## config.mk

```make
export PLATFORM = ihp-sg13g2
export DESIGN_NAME = shift_deserializer
export DESIGN_NICKNAME = d
export VERILOG_FILES = /design/src/rtl/shift_deserializer_pkg.sv /design/src/rtl/shift_deserializer.sv
export SDC_FILE = /design/constraint.sdc
export NUM_CORES = 1
export LEC_CHECK = 0
export BUFFER_PORTS_ARGS = -buffer_cell sg13g2_buf_2
export CORE_AREA = 20 20 83 86
export CTS_BUF_LIST = sg13g2_buf_8
export CTS_CLUSTER_SIZE = 8
export DETAILED_ROUTE_END_ITERATION = 16
export DIE_AREA = 0 0 103 106
export PLACE_DENSITY_LB_ADDON = 0.08
export SLEW_MARGIN = 20
export SYNTH_ARGS = -nofsm -noshare
export SYNTH_HDL_FRONTEND = slang
export SYNTH_SLANG_ARGS = --single-unit
```

## constraint.sdc

```tcl
create_clock -name clk -period 1.35 [get_ports clk]
set_input_delay 0.0675 -clock clk [delete_from_list [all_inputs] [get_ports clk]]
set_output_delay 0.0675 -clock clk [all_outputs]
set_load 0.02 [all_outputs]
```

## src/rtl/shift_deserializer_pkg.sv

```systemverilog
// Shared definitions for the shift register family: FSM state encoding and
// serial bit-order constants used by the serializer and the deserializer.
package shift_defs;

  typedef enum logic {
    ST_IDLE  = 1'b0,
    ST_SHIFT = 1'b1
  } state_t;

  localparam logic DIR_LSB = 1'b0;
  localparam logic DIR_MSB = 1'b1;

endpackage

```

## src/rtl/shift_deserializer.sv

```systemverilog
// Serial-to-parallel receiver: gathers WIDTH strobed bits (LSB- or MSB-first)
// into a word and offers it on a single-entry valid/ready output buffer.
module shift_deserializer
  import shift_defs::*;
#(
  parameter int WIDTH = 4
) (
  input  logic             clk,
  input  logic             rst_n,
  input  logic             s_din,
  input  logic             s_valid,
  input  logic             msb_first,
  input  logic             clear,
  output logic [WIDTH-1:0] p_dout,
  output logic             p_valid,
  input  logic             p_ready,
  output logic             busy,
  output logic             overrun
);

  localparam int CW = $clog2(WIDTH + 1);
  localparam logic [CW-1:0] LAST = CW'(WIDTH - 1);

  state_t           state, state_nxt;
  logic [CW-1:0]    count, count_nxt;
  logic [WIDTH-1:0] sh, sh_nxt;
  logic [WIDTH-1:0] shifted;
  logic [WIDTH-1:0] p_dout_nxt;
  logic             dir, dir_nxt;
  logic             bit_dir;
  logic             p_valid_nxt;
  logic             overrun_nxt;
  logic             consume;

  // Bit order is taken live from msb_first on the first bit, then from the latched dir.
  always_comb begin
    bit_dir = (state == ST_IDLE) ? msb_first : dir;
    if (bit_dir == DIR_MSB) begin
      shifted = {sh[WIDTH-2:0], s_din};
    end else begin
      shifted = {s_din, sh[WIDTH-1:1]};
    end
  end

  assign consume = p_valid && p_ready;

  // Next-state, assembly and output-buffer decisions; clear overrides everything.
  always_comb begin
    state_nxt   = state;
    count_nxt   = count;
    sh_nxt      = sh;
    dir_nxt     = dir;
    p_dout_nxt  = p_dout;
    p_valid_nxt = p_valid;
    overrun_nxt = overrun;
    if (clear) begin
      state_nxt   = ST_IDLE;
      count_nxt   = '0;
      sh_nxt      = '0;
      dir_nxt     = DIR_LSB;
      p_valid_nxt = 1'b0;
      overrun_nxt = 1'b0;
    end else begin
      if (consume) begin
        p_valid_nxt = 1'b0;
      end
      if (s_valid) begin
        sh_nxt = shifted;
        if (state == ST_IDLE) begin
          dir_nxt = msb_first;
        end
        if (count == LAST) begin
          state_nxt = ST_IDLE;
          count_nxt = '0;
          if (!p_valid || p_ready) begin
            p_dout_nxt  = shifted;
            p_valid_nxt = 1'b1;
          end else begin
            overrun_nxt = 1'b1;
          end
        end else begin
          state_nxt = ST_SHIFT;
          count_nxt = count + CW'(1);
        end
      end
    end
  end

  // FSM state register.
  always_ff @(posedge clk or negedge rst_n) begin
    if (!rst_n) begin
      state <= ST_IDLE;
    end else begin
      state <= state_nxt;
    end
  end

  // Datapath and output buffer registers.
  always_ff @(posedge clk or negedge rst_n) begin
    if (!rst_n) begin
      count   <= '0;
      sh      <= '0;
      dir     <= DIR_LSB;
      p_dout  <= '0;
      p_valid <= 1'b0;
      overrun <= 1'b0;
    end else begin
      count   <= count_nxt;
      sh      <= sh_nxt;
      dir     <= dir_nxt;
      p_dout  <= p_dout_nxt;
      p_valid <= p_valid_nxt;
      overrun <= overrun_nxt;
    end
  end

  assign busy = (state == ST_SHIFT);

  // The counter never reaches WIDTH; it returns to zero on the completing bit.
  a_count_range : assert property (@(posedge clk) disable iff (!rst_n) count <= LAST);

  // IDLE and a zero bit count always go together.
  a_state_count : assert property (@(posedge clk) disable iff (!rst_n)
    (state == ST_IDLE) == (count == '0));

  // A word waiting for the consumer is never overwritten.
  a_hold_stable : assert property (@(posedge clk) disable iff (!rst_n)
    (p_valid && !p_ready && !clear) |=> ($stable(p_dout) && p_valid));

endmodule

```

## ihp-sg13g2_excerpts/config.mk

```make
# Some lines of ihp-sg13g2/config.mk
# A value set with ?= is a default, which the design's own settings replace.
export DONT_USE_CELLS += \
sg13g2_lgcp_1 \
sg13g2_sighold \
sg13g2_slgcp_1 \
sg13g2_dfrbp_2
export MIN_ROUTING_LAYER    ?= Metal2
export MAX_ROUTING_LAYER    ?= Metal5
```

## ihp-sg13g2_excerpts/tech.lef

```lef
# Some lines of ihp-sg13g2/lef/sg13g2_tech.lef
LAYER Metal1
  TYPE ROUTING ;
  DIRECTION HORIZONTAL ;
  PITCH 0.42 ;
  WIDTH 0.16 ;
END Metal1
LAYER Metal2
  TYPE ROUTING ;
  DIRECTION VERTICAL ;
  PITCH 0.48 ;
  WIDTH 0.20 ;
END Metal2
LAYER Metal3
  TYPE ROUTING ;
  DIRECTION HORIZONTAL ;
  PITCH 0.42 ;
  WIDTH 0.20 ;
END Metal3
LAYER Metal4
  TYPE ROUTING ;
  DIRECTION VERTICAL ;
  PITCH 0.48 ;
  WIDTH 0.20 ;
END Metal4
LAYER Metal5
  TYPE ROUTING ;
  DIRECTION HORIZONTAL ;
  PITCH 0.42 ;
  WIDTH 0.20 ;
END Metal5
# Some lines of ihp-sg13g2/lef/sg13g2_stdcell.lef
SITE CoreSite
  CLASS CORE ;
  SIZE 0.48 BY 3.78 ;
END CoreSite
```

## ihp-sg13g2_excerpts/setRC.tcl

```tcl
# Some lines of ihp-sg13g2/setRC.tcl
# kohm/um and pF/um, for estimates until the routed wires are extracted.
set_layer_rc -layer Metal2 -resistance 2.53519E-03 -capacitance 1.69121E-04
set_layer_rc -layer Metal3 -resistance 1.54329E-03 -capacitance 1.82832E-04
set_layer_rc -layer Metal4 -resistance 6.31424E-04 -capacitance 1.66454E-04
set_layer_rc -layer Metal5 -resistance 6.84051E-04 -capacitance 8.57431E-05
set_wire_rc -signal -resistance 2.07259E-03 -capacitance 1.73072E-04
set_wire_rc -clock -resistance 2.48603E-03 -capacitance 1.44812E-04
```

## ihp-sg13g2_excerpts/cells.lib

```liberty
/* Parts of the Liberty data used for synthesis and timing (excerpt, values as in the source).
   Cells: for some kinds of gate, the type with the most instances after synthesis of run 1. Some
   cells of the worst setup path after layout of run 1 are included. Delay tables are given for some
   arcs of that path. Of an arc's conditions, only those that set its delay on the path are kept.
   Other cells, attributes and tables are omitted. */
/* ihp-sg13g2/lib/sg13g2_stdcell_typ_1p20V_25C.lib */
library (sg13g2_stdcell_typ_1p20V_25C) {
  delay_model : table_lookup;
  capacitive_load_unit (1,pf);
  leakage_power_unit : "1pW";
  time_unit : "1ns";
  voltage_unit : "1V";
  nom_temperature : 25;
  nom_voltage : 1.2;
  operating_conditions (sg13g2_stdcell_typ_1p20V_25C) {
    process : 1;
    temperature : 25;
    voltage : 1.2;
  }
  lu_table_template (TIMING_DELAY_7x7ds1) {
    variable_1 : input_net_transition;
    variable_2 : total_output_net_capacitance;
  }
  cell (sg13g2_a21oi_1) {
    area : 9.072;
    cell_leakage_power : 114.477;
    pin (Y) {
      direction : "output";
      function : "!((A1*A2)+B1)";
    }
    pin (A1) {
      direction : "input";
      capacitance : 0.00301392;
      rise_capacitance : 0.00298592;
      fall_capacitance : 0.00304192;
    }
    pin (A2) {
      direction : "input";
      capacitance : 0.00304949;
      rise_capacitance : 0.00309582;
      fall_capacitance : 0.00300316;
    }
    pin (B1) {
      direction : "input";
      capacitance : 0.00287829;
      rise_capacitance : 0.0029488;
      fall_capacitance : 0.00280779;
    }
  }
  cell (sg13g2_buf_1) {
    area : 7.2576;
    pin (X) {
      direction : "output";
      function : "A";
      timing () {
        related_pin : "A";
        timing_sense : positive_unate;
        timing_type : combinational;
        cell_rise (TIMING_DELAY_7x7ds1) {
          index_1 ("0.0186, 0.0966, 0.174, 0.3294, 0.6408, 1.263, 2.5074");
          index_2 ("0.001, 0.0234, 0.039, 0.0648, 0.108, 0.18, 0.3");
          values ( \
            "0.0497009, 0.115315, 0.158891, 0.230819, 0.350969, 0.551218, 0.884669", \
            "0.0829743, 0.149228, 0.192875, 0.26469, 0.385024, 0.585176, 0.91895", \
            "0.103788, 0.170779, 0.214343, 0.286279, 0.406452, 0.606907, 0.940268", \
            "0.132908, 0.202704, 0.246186, 0.317797, 0.437829, 0.63809, 0.971759", \
            "0.172056, 0.249008, 0.292117, 0.363637, 0.483223, 0.683356, 1.01661", \
            "0.224761, 0.315172, 0.358203, 0.429152, 0.5489, 0.747993, 1.08054", \
            "0.295565, 0.406667, 0.45348, 0.525325, 0.64542, 0.845755, 1.1786" \
          );
        }
      }
    }
    pin (A) {
      direction : "input";
      capacitance : 0.00226339;
      rise_capacitance : 0.00229273;
      fall_capacitance : 0.00223405;
    }
  }
  cell (sg13g2_dfrbpq_1) {
    area : 48.9888;
    cell_leakage_power : 510.516;
    pin (Q) {
      direction : "output";
      function : "IQ";
      timing () {
        related_pin : "CLK";
        timing_sense : non_unate;
        timing_type : rising_edge;
        cell_fall (TIMING_DELAY_7x7ds1) {
          index_1 ("0.0186, 0.0966, 0.174, 0.3294, 0.6408, 1.263, 2.5074");
          index_2 ("0.001, 0.0234, 0.039, 0.0648, 0.108, 0.18, 0.3");
          values ( \
            "0.154285, 0.209118, 0.243731, 0.300859, 0.396453, 0.555453, 0.820278", \
            "0.191894, 0.246853, 0.281603, 0.338701, 0.434144, 0.593605, 0.857955", \
            "0.217177, 0.272107, 0.306819, 0.363899, 0.459339, 0.618299, 0.883161", \
            "0.253708, 0.308658, 0.343414, 0.400468, 0.495945, 0.654813, 0.919667", \
            "0.304544, 0.359502, 0.394272, 0.451322, 0.546755, 0.705678, 0.97054", \
            "0.373717, 0.428682, 0.463415, 0.520528, 0.615938, 0.774976, 1.03977", \
            "0.460282, 0.51517, 0.549932, 0.607023, 0.702482, 0.861511, 1.12629" \
          );
        }
      }
    }
    pin (CLK) {
      direction : "input";
      capacitance : 0.00276968;
      rise_capacitance : 0.00296935;
      fall_capacitance : 0.00253673;
    }
    pin (D) {
      direction : "input";
      capacitance : 0.00141962;
      rise_capacitance : 0.00140953;
      fall_capacitance : 0.00142972;
    }
    pin (RESET_B) {
      direction : "input";
      capacitance : 0.00508666;
      rise_capacitance : 0.00509659;
      fall_capacitance : 0.00507838;
    }
    ff (IQ,IQN) {
      clear : "RESET_B'";
      clocked_on : "CLK";
      next_state : "D";
    }
  }
  cell (sg13g2_inv_1) {
    area : 5.4432;
    cell_leakage_power : 63.0032;
    pin (Y) {
      direction : "output";
      function : "!(A)";
    }
    pin (A) {
      direction : "input";
      capacitance : 0.00286745;
      rise_capacitance : 0.0029192;
      fall_capacitance : 0.00281571;
    }
  }
  cell (sg13g2_mux2_1) {
    area : 18.144;
    cell_leakage_power : 246.339;
    pin (X) {
      direction : "output";
      function : "(!S*A0)+(S*A1)";
      timing () {
        related_pin : "S";
        timing_sense : negative_unate;
        timing_type : combinational;
        when : "(A0 * !A1)";
        cell_rise (TIMING_DELAY_7x7ds1) {
          index_1 ("0.0186, 0.0966, 0.174, 0.3294, 0.6408, 1.263, 2.5074");
          index_2 ("0.001, 0.0234, 0.039, 0.0648, 0.108, 0.18, 0.3");
          values ( \
            "0.115562, 0.184804, 0.228487, 0.300162, 0.420002, 0.619189, 0.950864", \
            "0.148863, 0.218209, 0.261906, 0.333675, 0.453421, 0.652689, 0.984593", \
            "0.169573, 0.238893, 0.282511, 0.354227, 0.473924, 0.673092, 1.00505", \
            "0.198968, 0.268352, 0.312032, 0.383808, 0.503451, 0.702602, 1.03451", \
            "0.239616, 0.309238, 0.352924, 0.424786, 0.544443, 0.743686, 1.07545", \
            "0.291374, 0.361519, 0.405289, 0.477068, 0.596893, 0.796155, 1.12786", \
            "0.354329, 0.426147, 0.46997, 0.541779, 0.661602, 0.861093, 1.19323" \
          );
        }
      }
    }
    pin (A0) {
      direction : "input";
      capacitance : 0.00278055;
      rise_capacitance : 0.00282301;
      fall_capacitance : 0.00273808;
    }
    pin (A1) {
      direction : "input";
      capacitance : 0.00288461;
      rise_capacitance : 0.0029269;
      fall_capacitance : 0.00284232;
    }
    pin (S) {
      direction : "input";
      capacitance : 0.00505031;
      rise_capacitance : 0.00509659;
      fall_capacitance : 0.00500403;
    }
  }
  cell (sg13g2_o21ai_1) {
    area : 9.072;
    cell_leakage_power : 126.64;
    pin (Y) {
      direction : "output";
      function : "!((A1+A2)*B1)";
    }
    pin (A1) {
      direction : "input";
      capacitance : 0.00337155;
      rise_capacitance : 0.00346418;
      fall_capacitance : 0.00327892;
    }
    pin (A2) {
      direction : "input";
      capacitance : 0.0033406;
      rise_capacitance : 0.00352754;
      fall_capacitance : 0.00315366;
    }
    pin (B1) {
      direction : "input";
      capacitance : 0.00320963;
      rise_capacitance : 0.00329962;
      fall_capacitance : 0.00311964;
    }
  }
}
```

# Yosys cells after proc, flatten, opt, wreduce, memory -nomap -nowiden
# Cells that the tools add are included.
# word_totals
reg_bits,15
input_bits,7
out_inout_bits,7
wordCells,39
# op_classes
add_sub_neg,1
eq_ne,2
muxes,21
bitwise_logic,1
reduce_logical,7
# ops
cell,n
1-bit two-way mux,15
4-bit two-way mux,3
3-bit two-way mux,3
4-bit AND reduction,1
2-bit nonzero test,2
3-bit by 1-bit adder with 3-bit output (second input constant),1
3-bit by 2-bit == test with 1-bit output (second input constant),1
3-bit AND reduction,1
2-bit inequality test (second input constant),1
1-bit logical AND,1
1-bit logical NOT,1
1-bit logical OR,1
1-bit inverter,1

# Logic depth before layout (Yosys ltp)
# Gate-level depths: netlist of run 1.
# depth
ltp_word,6
depth_mapped,4
ltp_nobuf,3

# Worst setup path before layout of run 1
# OpenSTA, ideal clock, no wires.
# synth_path
kind,reg-to-reg
start,register state (netlist: busy)
end,register p_dout[2]
setup_ns,0.122
arrival_time_ns,0.749
required_ns,1.228
setup_slack_ns,0.479
path_stages_with_launch,5
n_path_buf,1
synth_period_minus_slack_ns,0.871
path_cell_list,dfrbpq_1 mux2_1 buf_4 mux2_1 mux2_1
# synth_between
elab_chain_len,2
# synth_rtl
item,line_no,text
start: declaration,shift_deserializer.sv:24,"state_t state, state_nxt;"
start signal: assignment,shift_deserializer.sv:94,state <= state_nxt;
1-bit two-way mux,n/a,
4-bit two-way mux,shift_deserializer.sv:38,if (bit_dir == DIR_MSB) begin
end signal: assignment,shift_deserializer.sv:111,p_dout <= p_dout_nxt;
end: declaration,shift_deserializer.sv:14,"output logic [WIDTH-1:0] p_dout,"
# No other way between the ends.
# A chain may end at the register's enable or synchronous reset.

# Worst setup path in the final report of run 1
# layout_path
start,register state (netlist: busy)
end,register p_dout[0]
# The elaborated chain is that of the path after synthesis.

# Cells and area after synthesis of run 1, for the excerpt's cell types
# synth_cell_usage
cell,n,total_area_um2
dfrbpq_1,15,734.8
mux2_1,13,235.9
a21oi_1,8,72.6
inv_1,8,43.5
o21ai_1,5,45.4
buf_1,1,7.3
other types (10),15,159.7
total,65,1299.1

# Cell delays on the worst setup path of the routed design of run 1
# With extracted wires. A load is pins plus wire; the timer also models wire resistance, so a delay can differ from the table's value at that load.
# layout_launch
kind,reg-to-reg
launch_clock_arrival_ns,0.1376
# layout_arcs
cell,arc,edge_in_out,wire_delay_in_ns,in_slew_ns,load_cap_pF,cell_delay_ns,out_arrival_ns
dfrbpq_1,CLK to Q,rise to fall,0.0000,0.0241,0.0150,0.1912,0.3287
mux2_1,S to X,fall to rise,0.0002,0.0541,0.0061,0.1466,0.4755
buf_1,A to X,rise to rise,0.0000,0.0427,0.0490,0.1967,0.6722
mux2_1,S to X,rise to fall,0.0007,0.2040,0.0040,0.2080,0.8809
mux2_1,A1 to X,fall to fall,0.0000,0.0381,0.0017,0.1073,0.9882
# layout_capture
arrival_time_ns,0.9882
required_ns,1.3695
setup_slack_ns,0.3813

==> impl_metrics.csv, run 1 <==
group,metric,value,unit
status,outcome,"completed",
global_route,grt_pass1_vias,532,
power,power,1.16,mW
worst_setup_path,cp-end-kind,"register",
timing,drv_fanout,0,
synthesis,synth-seq-cells,15,
worst_setup_path,cp_slowest_cell,"mux2_1",
layout,final_common_cell,"dfrbpq_1",
clock_network,cts.sinks,15,
worst_setup_path,path_class,"register to register",
place,port_buffers,13,
job,cap_viol_max_count,0,
floorplanning,die_area,10900,sq um
power,p_leak,147,nW
worst_setup_path,slowest_delay,0.21,ns
timing,fin_ws,0.381,ns
synthesis,synth_cells,65,
global_route,gr-usage-metal4,0,%
synthesis,syn_area,1300,sq um
power,p_sw_share,16.4,%
timing,min_period,0.969,ns
clock_network,cts_resized,0,
global_route,grt_max_degree,9,
clock_network,cts_hold_buf,0,
place,placed_area,1420,sq um
synthesis,syn_area_per_cell,20.0,sq um
power,seqPwrFrac,56.8,%
timing,slew_viol_final,0,
power,p_switching,0.190,mW
layout,areaGrowthSynthToFinish,19.1,%
detailed_routing,routed_via_density,5.67,
synthesis,syn_nets,72,
timing,hold_ws,0.120,ns
timing,fin_skew,0.00254,ns
layout,fin_nets,94,
detailed_routing,first_pass_iters,4,
clock_network,cts_buffers,5,
worst_setup_path,path_delay_family,"multiplexers",
global_route,grt_pass1_wl,3200,um
layout,layout_common_cells,"dfrbpq_1, mux2_1, buf_2",
layout,drive_gt1_share,22.1,%
power,ir_worst_vdd,2.51,mV
global_route,busiest_layer,"Metal2",
synthesis,yosysTopAreaCell,"dfrbpq_1",
global_route,grt_antenna_before_repair,0,
timing,max_freq,1.03,GHz
power,cellPowerDensity,747,nW/um^2
worst_setup_path,crit_top_cell,"mux2_1",
clock_network,clockBufferDepth,2,
synthesis,synth_top_area_share,56.6,%
layout,seq_area,735,sq um
detailed_routing,vias,488,
power,clock_power_share,35.1,%
worst_setup_path,cp_data_arrival_time,0.99,ns
global_route,grt.metal3_usage,5.27,%
timing,slew_headroom,89.2,%
floorplanning,initial_core_util,34.4,%
detailed_routing,drc,0,
detailed_routing,drt_iter0_drc,7,
layout,nFillCells,234,
detailed_routing,wl_metal3,1040,um
floorplanning,die_y,106,um
power,p_int,0.967,mW
hold_path,hp-class,"input port to register",
layout,final_cells,86,
detailed_routing,totalWireLength,2030,um
power,p_comb_share,8.2,%
clock_network,clk_pin_slew,0.02,ns
floorplanning,die_x,103,um
clock_network,worstSkewPairLatency,0.14,ns
place,finalWeightedCongestion,0.486,
clock_network,htree_levels,2,
synthesis,ys_seq_area_share,56.6,%
detailed_routing,routedWlPerCell,23.6,um
timing,final-setup-viol-count,0,
timing,tns,0,ns
timing,finalHoldViolCount,0,
layout,fin_area,1550,sq um
worst_setup_path,cp.required,1.37,ns
clock_network,cts_setup_buffers,0,
timing,finalCritPeriodShare,71.8,%
worst_setup_path,start_kind,"register",
global_route,gr-usage-all-layers,2.98,%
floorplanning,tap_cells,0,
layout,utilization,41.0,%
detailed_routing,drtAntennaViolNets,0,
floorplanning,core_area,3770,sq um
worst_setup_path,path_buf_inv,1,
clock_network,cts_tree,"done",
layout,n_antenna_cell,0,
detailed_routing,route.metal4.wl,9,um
worst_setup_path,crit_fanout,8,
floorplanning,pin_count,14,
detailed_routing,drt-metal2-wl,974,um
timing,max_slew.worst_pin.slew,0.272,ns
timing,rsz0062_at_grt,"false",
worst_setup_path,path_cells,"mux2_1, buf_1, mux2_1, mux2_1",
clock_network,clockRootBuffer,"buf_8",
place,dp.cells,80,
synthesis,ys_warn_count,1,
layout,multiInputGateArea,499,sq um
synthesis,synth_area_leaders,"dfrbpq_1, mux2_1, a21oi_1",
synthesis,yosys.cell_types.count,16,
place,post-place-ws,0.388,ns
floorplanning,rows,16,
place,dp_hpwl,1500,um
global_route,grtUsagemetal2,6.85,%
global_route,grt-ovfl-total,0,
==> path summary, 6_finish.rpt <==
| kind | slack [ns] | cells past startpoint | endpoint | startpoint |
|---|---|---|---|---|
| max | 0.38 | 4 | p_dout[0] | busy |
| min | 0.12 | 2 | overrun | clear |
| min in group asynchronous | 0.19 | 1 | count[0] | rst_n |
| max in group asynchronous | 0.87 | 2 | p_valid | rst_n |
| max reg2reg | 0.38 | 4 | p_dout[0] | busy |
| min reg2reg | 0.29 | 2 | overrun | overrun |
==> cells by family after synthesis <==
group | after synthesis | synth area share (%)
muxes | 13 | 18.2
AOI/OAI and AO/OA | 13 | 9.08
buffers and inverters | 10 | 5.03
and+or+nand+nor | 12 | 8.94
DFF | 15 | 56.6
xor gates and xnor gates | 2 | 2.23
==> power groups by stage <==
| stage | Sequential [mW] | Clock, mW | Combinational [mW] |
|---|---|---|---|
| after detailed placement | 0.662 | 0 | 0.0961 |
| final | 0.657 | 0.405 | 0.0943 |
| after floorplan | 0.669 | 0 | 0.0528 |
| after global placement | 0.662 | 0 | 0.0967 |
| after global routing | 0.660 | 0.438 | 0.104 |
| after CTS | 0.658 | 0.416 | 0.0963 |
==> cells in the mapped netlist, drive strengths merged <==
cell type and count:
nand2 1, and3 1, nor4 1, mux2 13, nor2 4, xnor2 1
nand3 2, o21ai 5, nor2b 2, nor3 1, buf 2, inv 8
xor2 1, dfrbpq 15, a21oi 8
==> state kept, by name (all words and copies together) (netlist names) <==
name and flops:
dir 1, count 3, sh 4, p_dout 4, overrun 1, busy 1, p_valid 1
==> area by class of cell <==
class                   count  area share (%)
clock buffers               5            7.62
flip-flops and latches     15            47.5
multi-input cells          40            32.2
clock inverters             1           0.352
repair buffers             17            9.50
inverters                   8            2.81
==> layer usage <==
layer | vias up | part of all wire [%]
Metal4 | 0 | 0.44
Metal5 | - | 0
Metal3 | 2 | 52
Metal1 | 275 | -
Metal2 | 211 | 48
Power figures use the tool's default switching activity.
==> run 2: changes to the inputs <==
--- a/config.mk
+++ b/config.mk
@@ -5,6 +5,7 @@
 export SDC_FILE = /design/constraint.sdc
 export NUM_CORES = 1
 export LEC_CHECK = 0
+export ABC_AREA = 1
 export BUFFER_PORTS_ARGS = -buffer_cell sg13g2_buf_2
 export CORE_AREA = 20 20 83 86
 export CTS_BUF_LIST = sg13g2_buf_8
==> constraint.sdc (replaced) <==
create_clock -name clk -period 1 [get_ports clk]
set_input_delay 0.05 -clock clk [delete_from_list [all_inputs] [get_ports clk]]
set_output_delay 0.05 -clock clk [all_outputs]
set_load 0.02 [all_outputs]
==> impl_metrics.csv, run 2 <==
group,metric,value,unit
status,outcome,"completed",
layout,layout_common_cells,"nand2_1, dfrbpq_1, buf_2",
power,seqPwrFrac,56.9,%
power,p_switching,0.312,mW
detailed_routing,drt_iter0_drc,16,
global_route,grt_pass1_wl,3580,um
worst_setup_path,cp.required,1.02,ns
timing,max_freq,1.33,GHz
clock_network,cts.sinks,15,
clock_network,worstSkewPairLatency,0.14,ns
global_route,gr-usage-metal4,0,%
floorplanning,tap_cells,0,
clock_network,htree_levels,2,
worst_setup_path,cp_slowest_cell,"dfrbpq_1",
timing,slew_headroom,89.1,%
synthesis,syn_nets,93,
layout,n_antenna_cell,0,
worst_setup_path,rr_startpoint,"busy",
job,cap_viol_max_count,0,
synthesis,ys_warn_count,1,
synthesis,yosysTopAreaCell,"dfrbpq_1",
detailed_routing,first_pass_iters,4,
detailed_routing,routedWlPerCell,20.3,um
timing,drv_fanout,0,
timing,finalHoldViolCount,0,
power,p_leak,146,nW
clock_network,clockRootBuffer,"buf_8",
place,finalWeightedCongestion,0.464,
clock_network,clockBufferDepth,2,
synthesis,syn_area,1310,sq um
layout,drive_gt1_share,31.1,%
worst_setup_path,cp-end-kind,"register",
synthesis,ys_seq_area_share,56.1,%
detailed_routing,vias,575,
clock_network,clk_pin_slew,0.02,ns
timing,min_period,0.751,ns
worst_setup_path,path_cells,"inv_1, nand2_2, nand2_2, nand2_1, nand2_1, nand2_1, nand2_1",
detailed_routing,routed_via_density,5.42,
timing,final-setup-viol-count,0,
hold_path,min-delay-start,"clear",
clock_network,cts_setup_buffers,0,
global_route,grt_antenna_before_repair,0,
layout,final_common_cell,"nand2_1",
power,cellPowerDensity,1080,nW/um^2
synthesis,synth-seq-cells,15,
global_route,grtUsagemetal2,8.32,%
layout,utilization,41.3,%
timing,fin_ws,0.249,ns
floorplanning,initial_core_util,34.7,%
global_route,busiest_layer,"Metal2",
floorplanning,die_x,103,um
power,p_sw_share,18.6,%
hold_path,hp-class,"input port to register",
timing,tns,0,ns
synthesis,synth_common_cells,"nand2_1, dfrbpq_1, nor2_1, inv_1, nand2_2",
place,placed_area,1440,sq um
layout,nFillCells,240,
layout,reg_top3,"p_dout x4, sh x4, count x3",
global_route,grt_pass1_vias,619,
floorplanning,rows,16,
layout,areaGrowthSynthToFinish,19.1,%
timing,max_slew.worst_pin.slew,0.274,ns
global_route,gr-usage-all-layers,3.28,%
clock_network,cts_hold_buf,0,
layout,multiInputGateArea,521,sq um
power,clock_power_share,32.2,%
clock_network,cts_resized,0,
timing,slew_viol_final,0,
layout,fin_nets,114,
power,p_comb_share,10.9,%
layout,seq_area,735,sq um
synthesis,synth_area_leaders,"dfrbpq_1, nand2_1, nand2_2",
detailed_routing,drc,0,
floorplanning,die_area,10900,sq um
clock_network,cts_tree,"done",
power,p_int,1.37,mW
worst_setup_path,start_kind,"register",
global_route,grt-ovfl-total,0,
worst_setup_path,slowest_delay,0.22,ns
synthesis,yosys.cell_types.count,14,
clock_network,cts_buffers,5,
synthesis,synth.most_common_cell,"nand2_1",
floorplanning,die_y,106,um
worst_setup_path,crit_top_cell,"nand2_1",
place,port_buffers,13,
synthesis,syn_area_per_cell,15.2,sq um
floorplanning,core_area,3770,sq um
timing,finalCritPeriodShare,75.1,%
global_route,grt_max_degree,9,
power,ir_worst_vdd,7.99,mV
floorplanning,pin_count,14,
global_route,grt.metal3_usage,5.23,%
synthesis,synth_top_area_share,56.1,%
synthesis,synth_cells,86,
worst_setup_path,cp_data_arrival_time,0.77,ns
timing,fin_skew,0.00120,ns
place,dp_hpwl,1650,um
synthesis,synthFlopType,"dfrbpq_1",
timing,rsz0062_at_grt,"false",
place,post-place-ws,0.252,ns
layout,fin_area,1560,sq um
detailed_routing,drtAntennaViolNets,0,
worst_setup_path,crit_start,"busy",
detailed_routing,totalWireLength,2160,um
worst_setup_path,path_class,"register to register",
worst_setup_path,crit_fanout,5,
## run 2: cell type report
| cell class | count | area share, % |
|---|---|---|
| inverter | 9 | 3.49 |
| timing repair buffer | 14 | 8.14 |
| clock inverter | 1 | 0.349 |
| sequential | 15 | 47.1 |
| clock buffer | 5 | 7.56 |
| multi-input combinational | 62 | 33.4 |
## run 2: logic make-up after synthesis
family	count (synthesis)	synth area share, %
DFF	15	56.1
AOI/OAI and AO/OA	6	4.43
and+or+nand+nor	56	35.3
buffers and inverters	9	4.16
## run 2: worst paths after layout
path	endpoint	slack (ns)	depth (start not counted)
worst max-delay path	sh[3]	0.25	7
worst min-delay path	p_valid	0.07	2
worst max register to register	sh[3]	0.25	7
worst min register to register	overrun	0.29	2
max in group asynchronous	sh[2]	0.62	2
min in group asynchronous	busy	0.16	1
## run 2: layer usage
layer   wire length, um  vias up
Metal4               14        0
Metal1                -      317
Metal2             1120      253
Metal3             1020        5
Metal5                0        -
## run 2: per-stage QoR
stage                     hold WS [ns]  power [mW]  std cells
after detailed placement         0.217        1.15        100
after floorplan                  0.103        1.07         86
after global placement           0.219        1.15        100
after global routing            0.0819        1.75        106
final                           0.0743        1.68        106
after CTS                       0.0703        1.69        106
## run 2: critical path, delay by kind of cell (launching register included)
kind                   cells  cell delay (ns)
flip-flops                 1             0.22
AND/OR/NAND/NOR            6             0.36
buffers and inverters      1             0.06
## run 2: power by group through the flow
stage                     sequential [mW]  combinational, mW  clock, mW
final                               0.955              0.183      0.540
after global routing                0.964              0.208      0.583
after CTS                           0.956              0.188      0.551
after detailed placement            0.962              0.186          0
after global placement              0.963              0.187          0
after floorplan                     0.985             0.0851          0
==> run 3: changes to the inputs <==
--- a/config.mk
+++ b/config.mk
@@ -5,7 +5,7 @@
 export SDC_FILE = /design/constraint.sdc
 export NUM_CORES = 1
 export LEC_CHECK = 0
-export ABC_AREA = 1
+export ABC_AREA = 0
 export BUFFER_PORTS_ARGS = -buffer_cell sg13g2_buf_2
 export CORE_AREA = 20 20 83 86
 export CTS_BUF_LIST = sg13g2_buf_8
==> constraint.sdc (replaced) <==
create_clock -name clk -period 0.8 [get_ports clk]
set_input_delay 0.04 -clock clk [delete_from_list [all_inputs] [get_ports clk]]
set_output_delay 0.04 -clock clk [all_outputs]
set_load 0.02 [all_outputs]
==> impl_metrics.csv, run 3 (synthesized netlist as in run 1, its figures left out) <==
group,metric,value,unit
layout,fin_area,1640,sq um
timing,rsz0062_at_grt,"true",
power,power,1.99,mW
detailed_routing,drt_iter0_drc,7,
floorplanning,pin_count,14,
clock_network,cts_buffers,5,
detailed_routing,vias,525,
status,outcome,"finished, violations left",
detailed_routing,routed_via_density,5.59,
worst_setup_path,crit_fanout,8,
status,violations,"negative setup slack",
global_route,grt_max_degree,9,
worst_setup_path,cp_data_arrival_time,0.85,ns
timing,slew_headroom,93.6,%
worst_setup_path,r2r_end,"p_dout[0]",
place,finalWeightedCongestion,0.469,
floorplanning,tap_cells,0,
global_route,grt_antenna_before_repair,0,
timing,final-setup-viol-count,4,
timing,drv_fanout,0,
detailed_routing,first_pass_iters,4,
clock_network,clockBufferDepth,2,
clock_network,cts_hold_buf,0,
worst_setup_path,path_class,"register to register",
power,cellPowerDensity,1210,nW/um^2
detailed_routing,routedWlPerCell,22.6,um
clock_network,clockRootBuffer,"buf_8",
floorplanning,core_area,3770,sq um
global_route,gr-usage-all-layers,3.21,%
floorplanning,die_area,10900,sq um
detailed_routing,drtAntennaViolNets,0,
power,ir_worst_vdd,6.13,mV
global_route,grt-ovfl-total,0,
clock_network,worstSkewPairLatency,0.14,ns
global_route,grt_pass1_wl,3470,um
floorplanning,die_x,103,um
timing,finalHoldViolCount,0,
worst_setup_path,rr_startpoint,"busy",
layout,drive_gt1_share,27.7,%
detailed_routing,totalWireLength,2120,um
global_route,grt_pass1_vias,575,
floorplanning,die_y,106,um
job,cap_viol_max_count,0,
worst_setup_path,cp.required,0.82,ns
layout,layout_common_cells,"buf_2, mux2_1, dfrbpq_1",
power,p_comb_share,9.1,%
clock_network,clk_pin_slew,0.02,ns
place,dp_hpwl,1580,um
timing,max_freq,1.20,GHz
power,p_switching,0.333,mW
timing,max_slew.worst_pin.slew,0.161,ns
floorplanning,rows,16,
clock_network,htree_levels,2,
power,p_leak,142,nW
layout,final_cells,94,
layout,utilization,43.4,%
layout,final_common_cell,"buf_2",
worst_setup_path,r2r_cells,4,
clock_network,cts_tree,"done",
layout,areaGrowthSynthToFinish,26.0,%
timing,min_period,0.831,ns
timing,fin_ws,-0.0310,ns
timing,finalCritPeriodShare,104,%
power,p_sw_share,16.8,%
timing,fin_skew,0.00175,ns
worst_setup_path,start_kind,"register",
floorplanning,initial_core_util,34.4,%
clock_network,cts_setup_buffers,0,
timing,tns,-0.0992,ns
layout,reg_top3,"p_dout x4, sh x4, count x3",
power,clock_power_share,35.1,%
detailed_routing,drc,0,
clock_network,cts.sinks,15,
place,port_buffers,13,
place,dp.cells,86,
layout,fin_nets,100,
place,post-place-ws,-0.0266,ns
hold_path,hp-class,"input port to async pin",
timing,hold_ws,0.154,ns
power,seqPwrFrac,55.8,%
power,p_int,1.65,mW
worst_setup_path,cp-end-kind,"register",
worst_setup_path,ff2ff_setup_slack,-0.03,ns
layout,n_antenna_cell,0,
timing,slew_viol_final,0,
place,placed_area,1490,sq um
run 3: cell count changes in the layout (fill, tap and decap cells not counted), sizes merged, moves of 2 or more:
cell,delta
nand2,-37
mux2,+13
buf,+9
nor2,-7
a21oi,+5
o21ai,+3
nand3,-2
run 3: timing repair:
item                       in CTS  in global routing
pin swaps                       0                  0
resized for setup               0                  2
setup endpoints to repair       5                  8
run 3: critical path, stage by stage (launching register included):
cell and delay, ns:
dfrbpq_2 0.18, mux2_1 0.16, buf_8 0.10, mux2_1 0.15, mux2_1 0.12
run 3: power by group through the flow:
stage,Sequential [mW],Clock (mW),Combinational [mW]
after floorplan,1.13,0,0.0941
after global placement,1.12,0,0.183
after detailed placement,1.12,0,0.181
after CTS,1.11,0.711,0.182
after global routing,1.11,0.740,0.199
final,1.11,0.698,0.182
run 3: routing by layer:
metal | global-route usage, % | part of all wire, % | up-vias | wire length [um]
Metal5 | 0 | 0 | - | 0
Metal4 | 0 | 0.57 | 0 | 12
Metal3 | 5.17 | 47 | 6 | 988
Metal2 | 8.09 | 53 | 229 | 1120
Metal1 | - | - | 290 | -
run 3: worst max path at each step:
stage               start   endpoint  cells after the start
floorplan            busy  p_dout[2]                      4
global placement     busy  p_dout[2]                      4
detailed placement   busy  p_dout[1]                      4
CTS                  busy  p_dout[0]                      4
global route         busy  p_dout[0]                      4
finish               busy  p_dout[0]                      4
run 3: final cells by class:
cell class	count	area, sq um
fill	233	2140
sequential	15	738
multi-input combinational	40	510
timing repair buffer	23	210
clock buffer	5	118
inverter	8	43.5
clock inverter	3	16.3
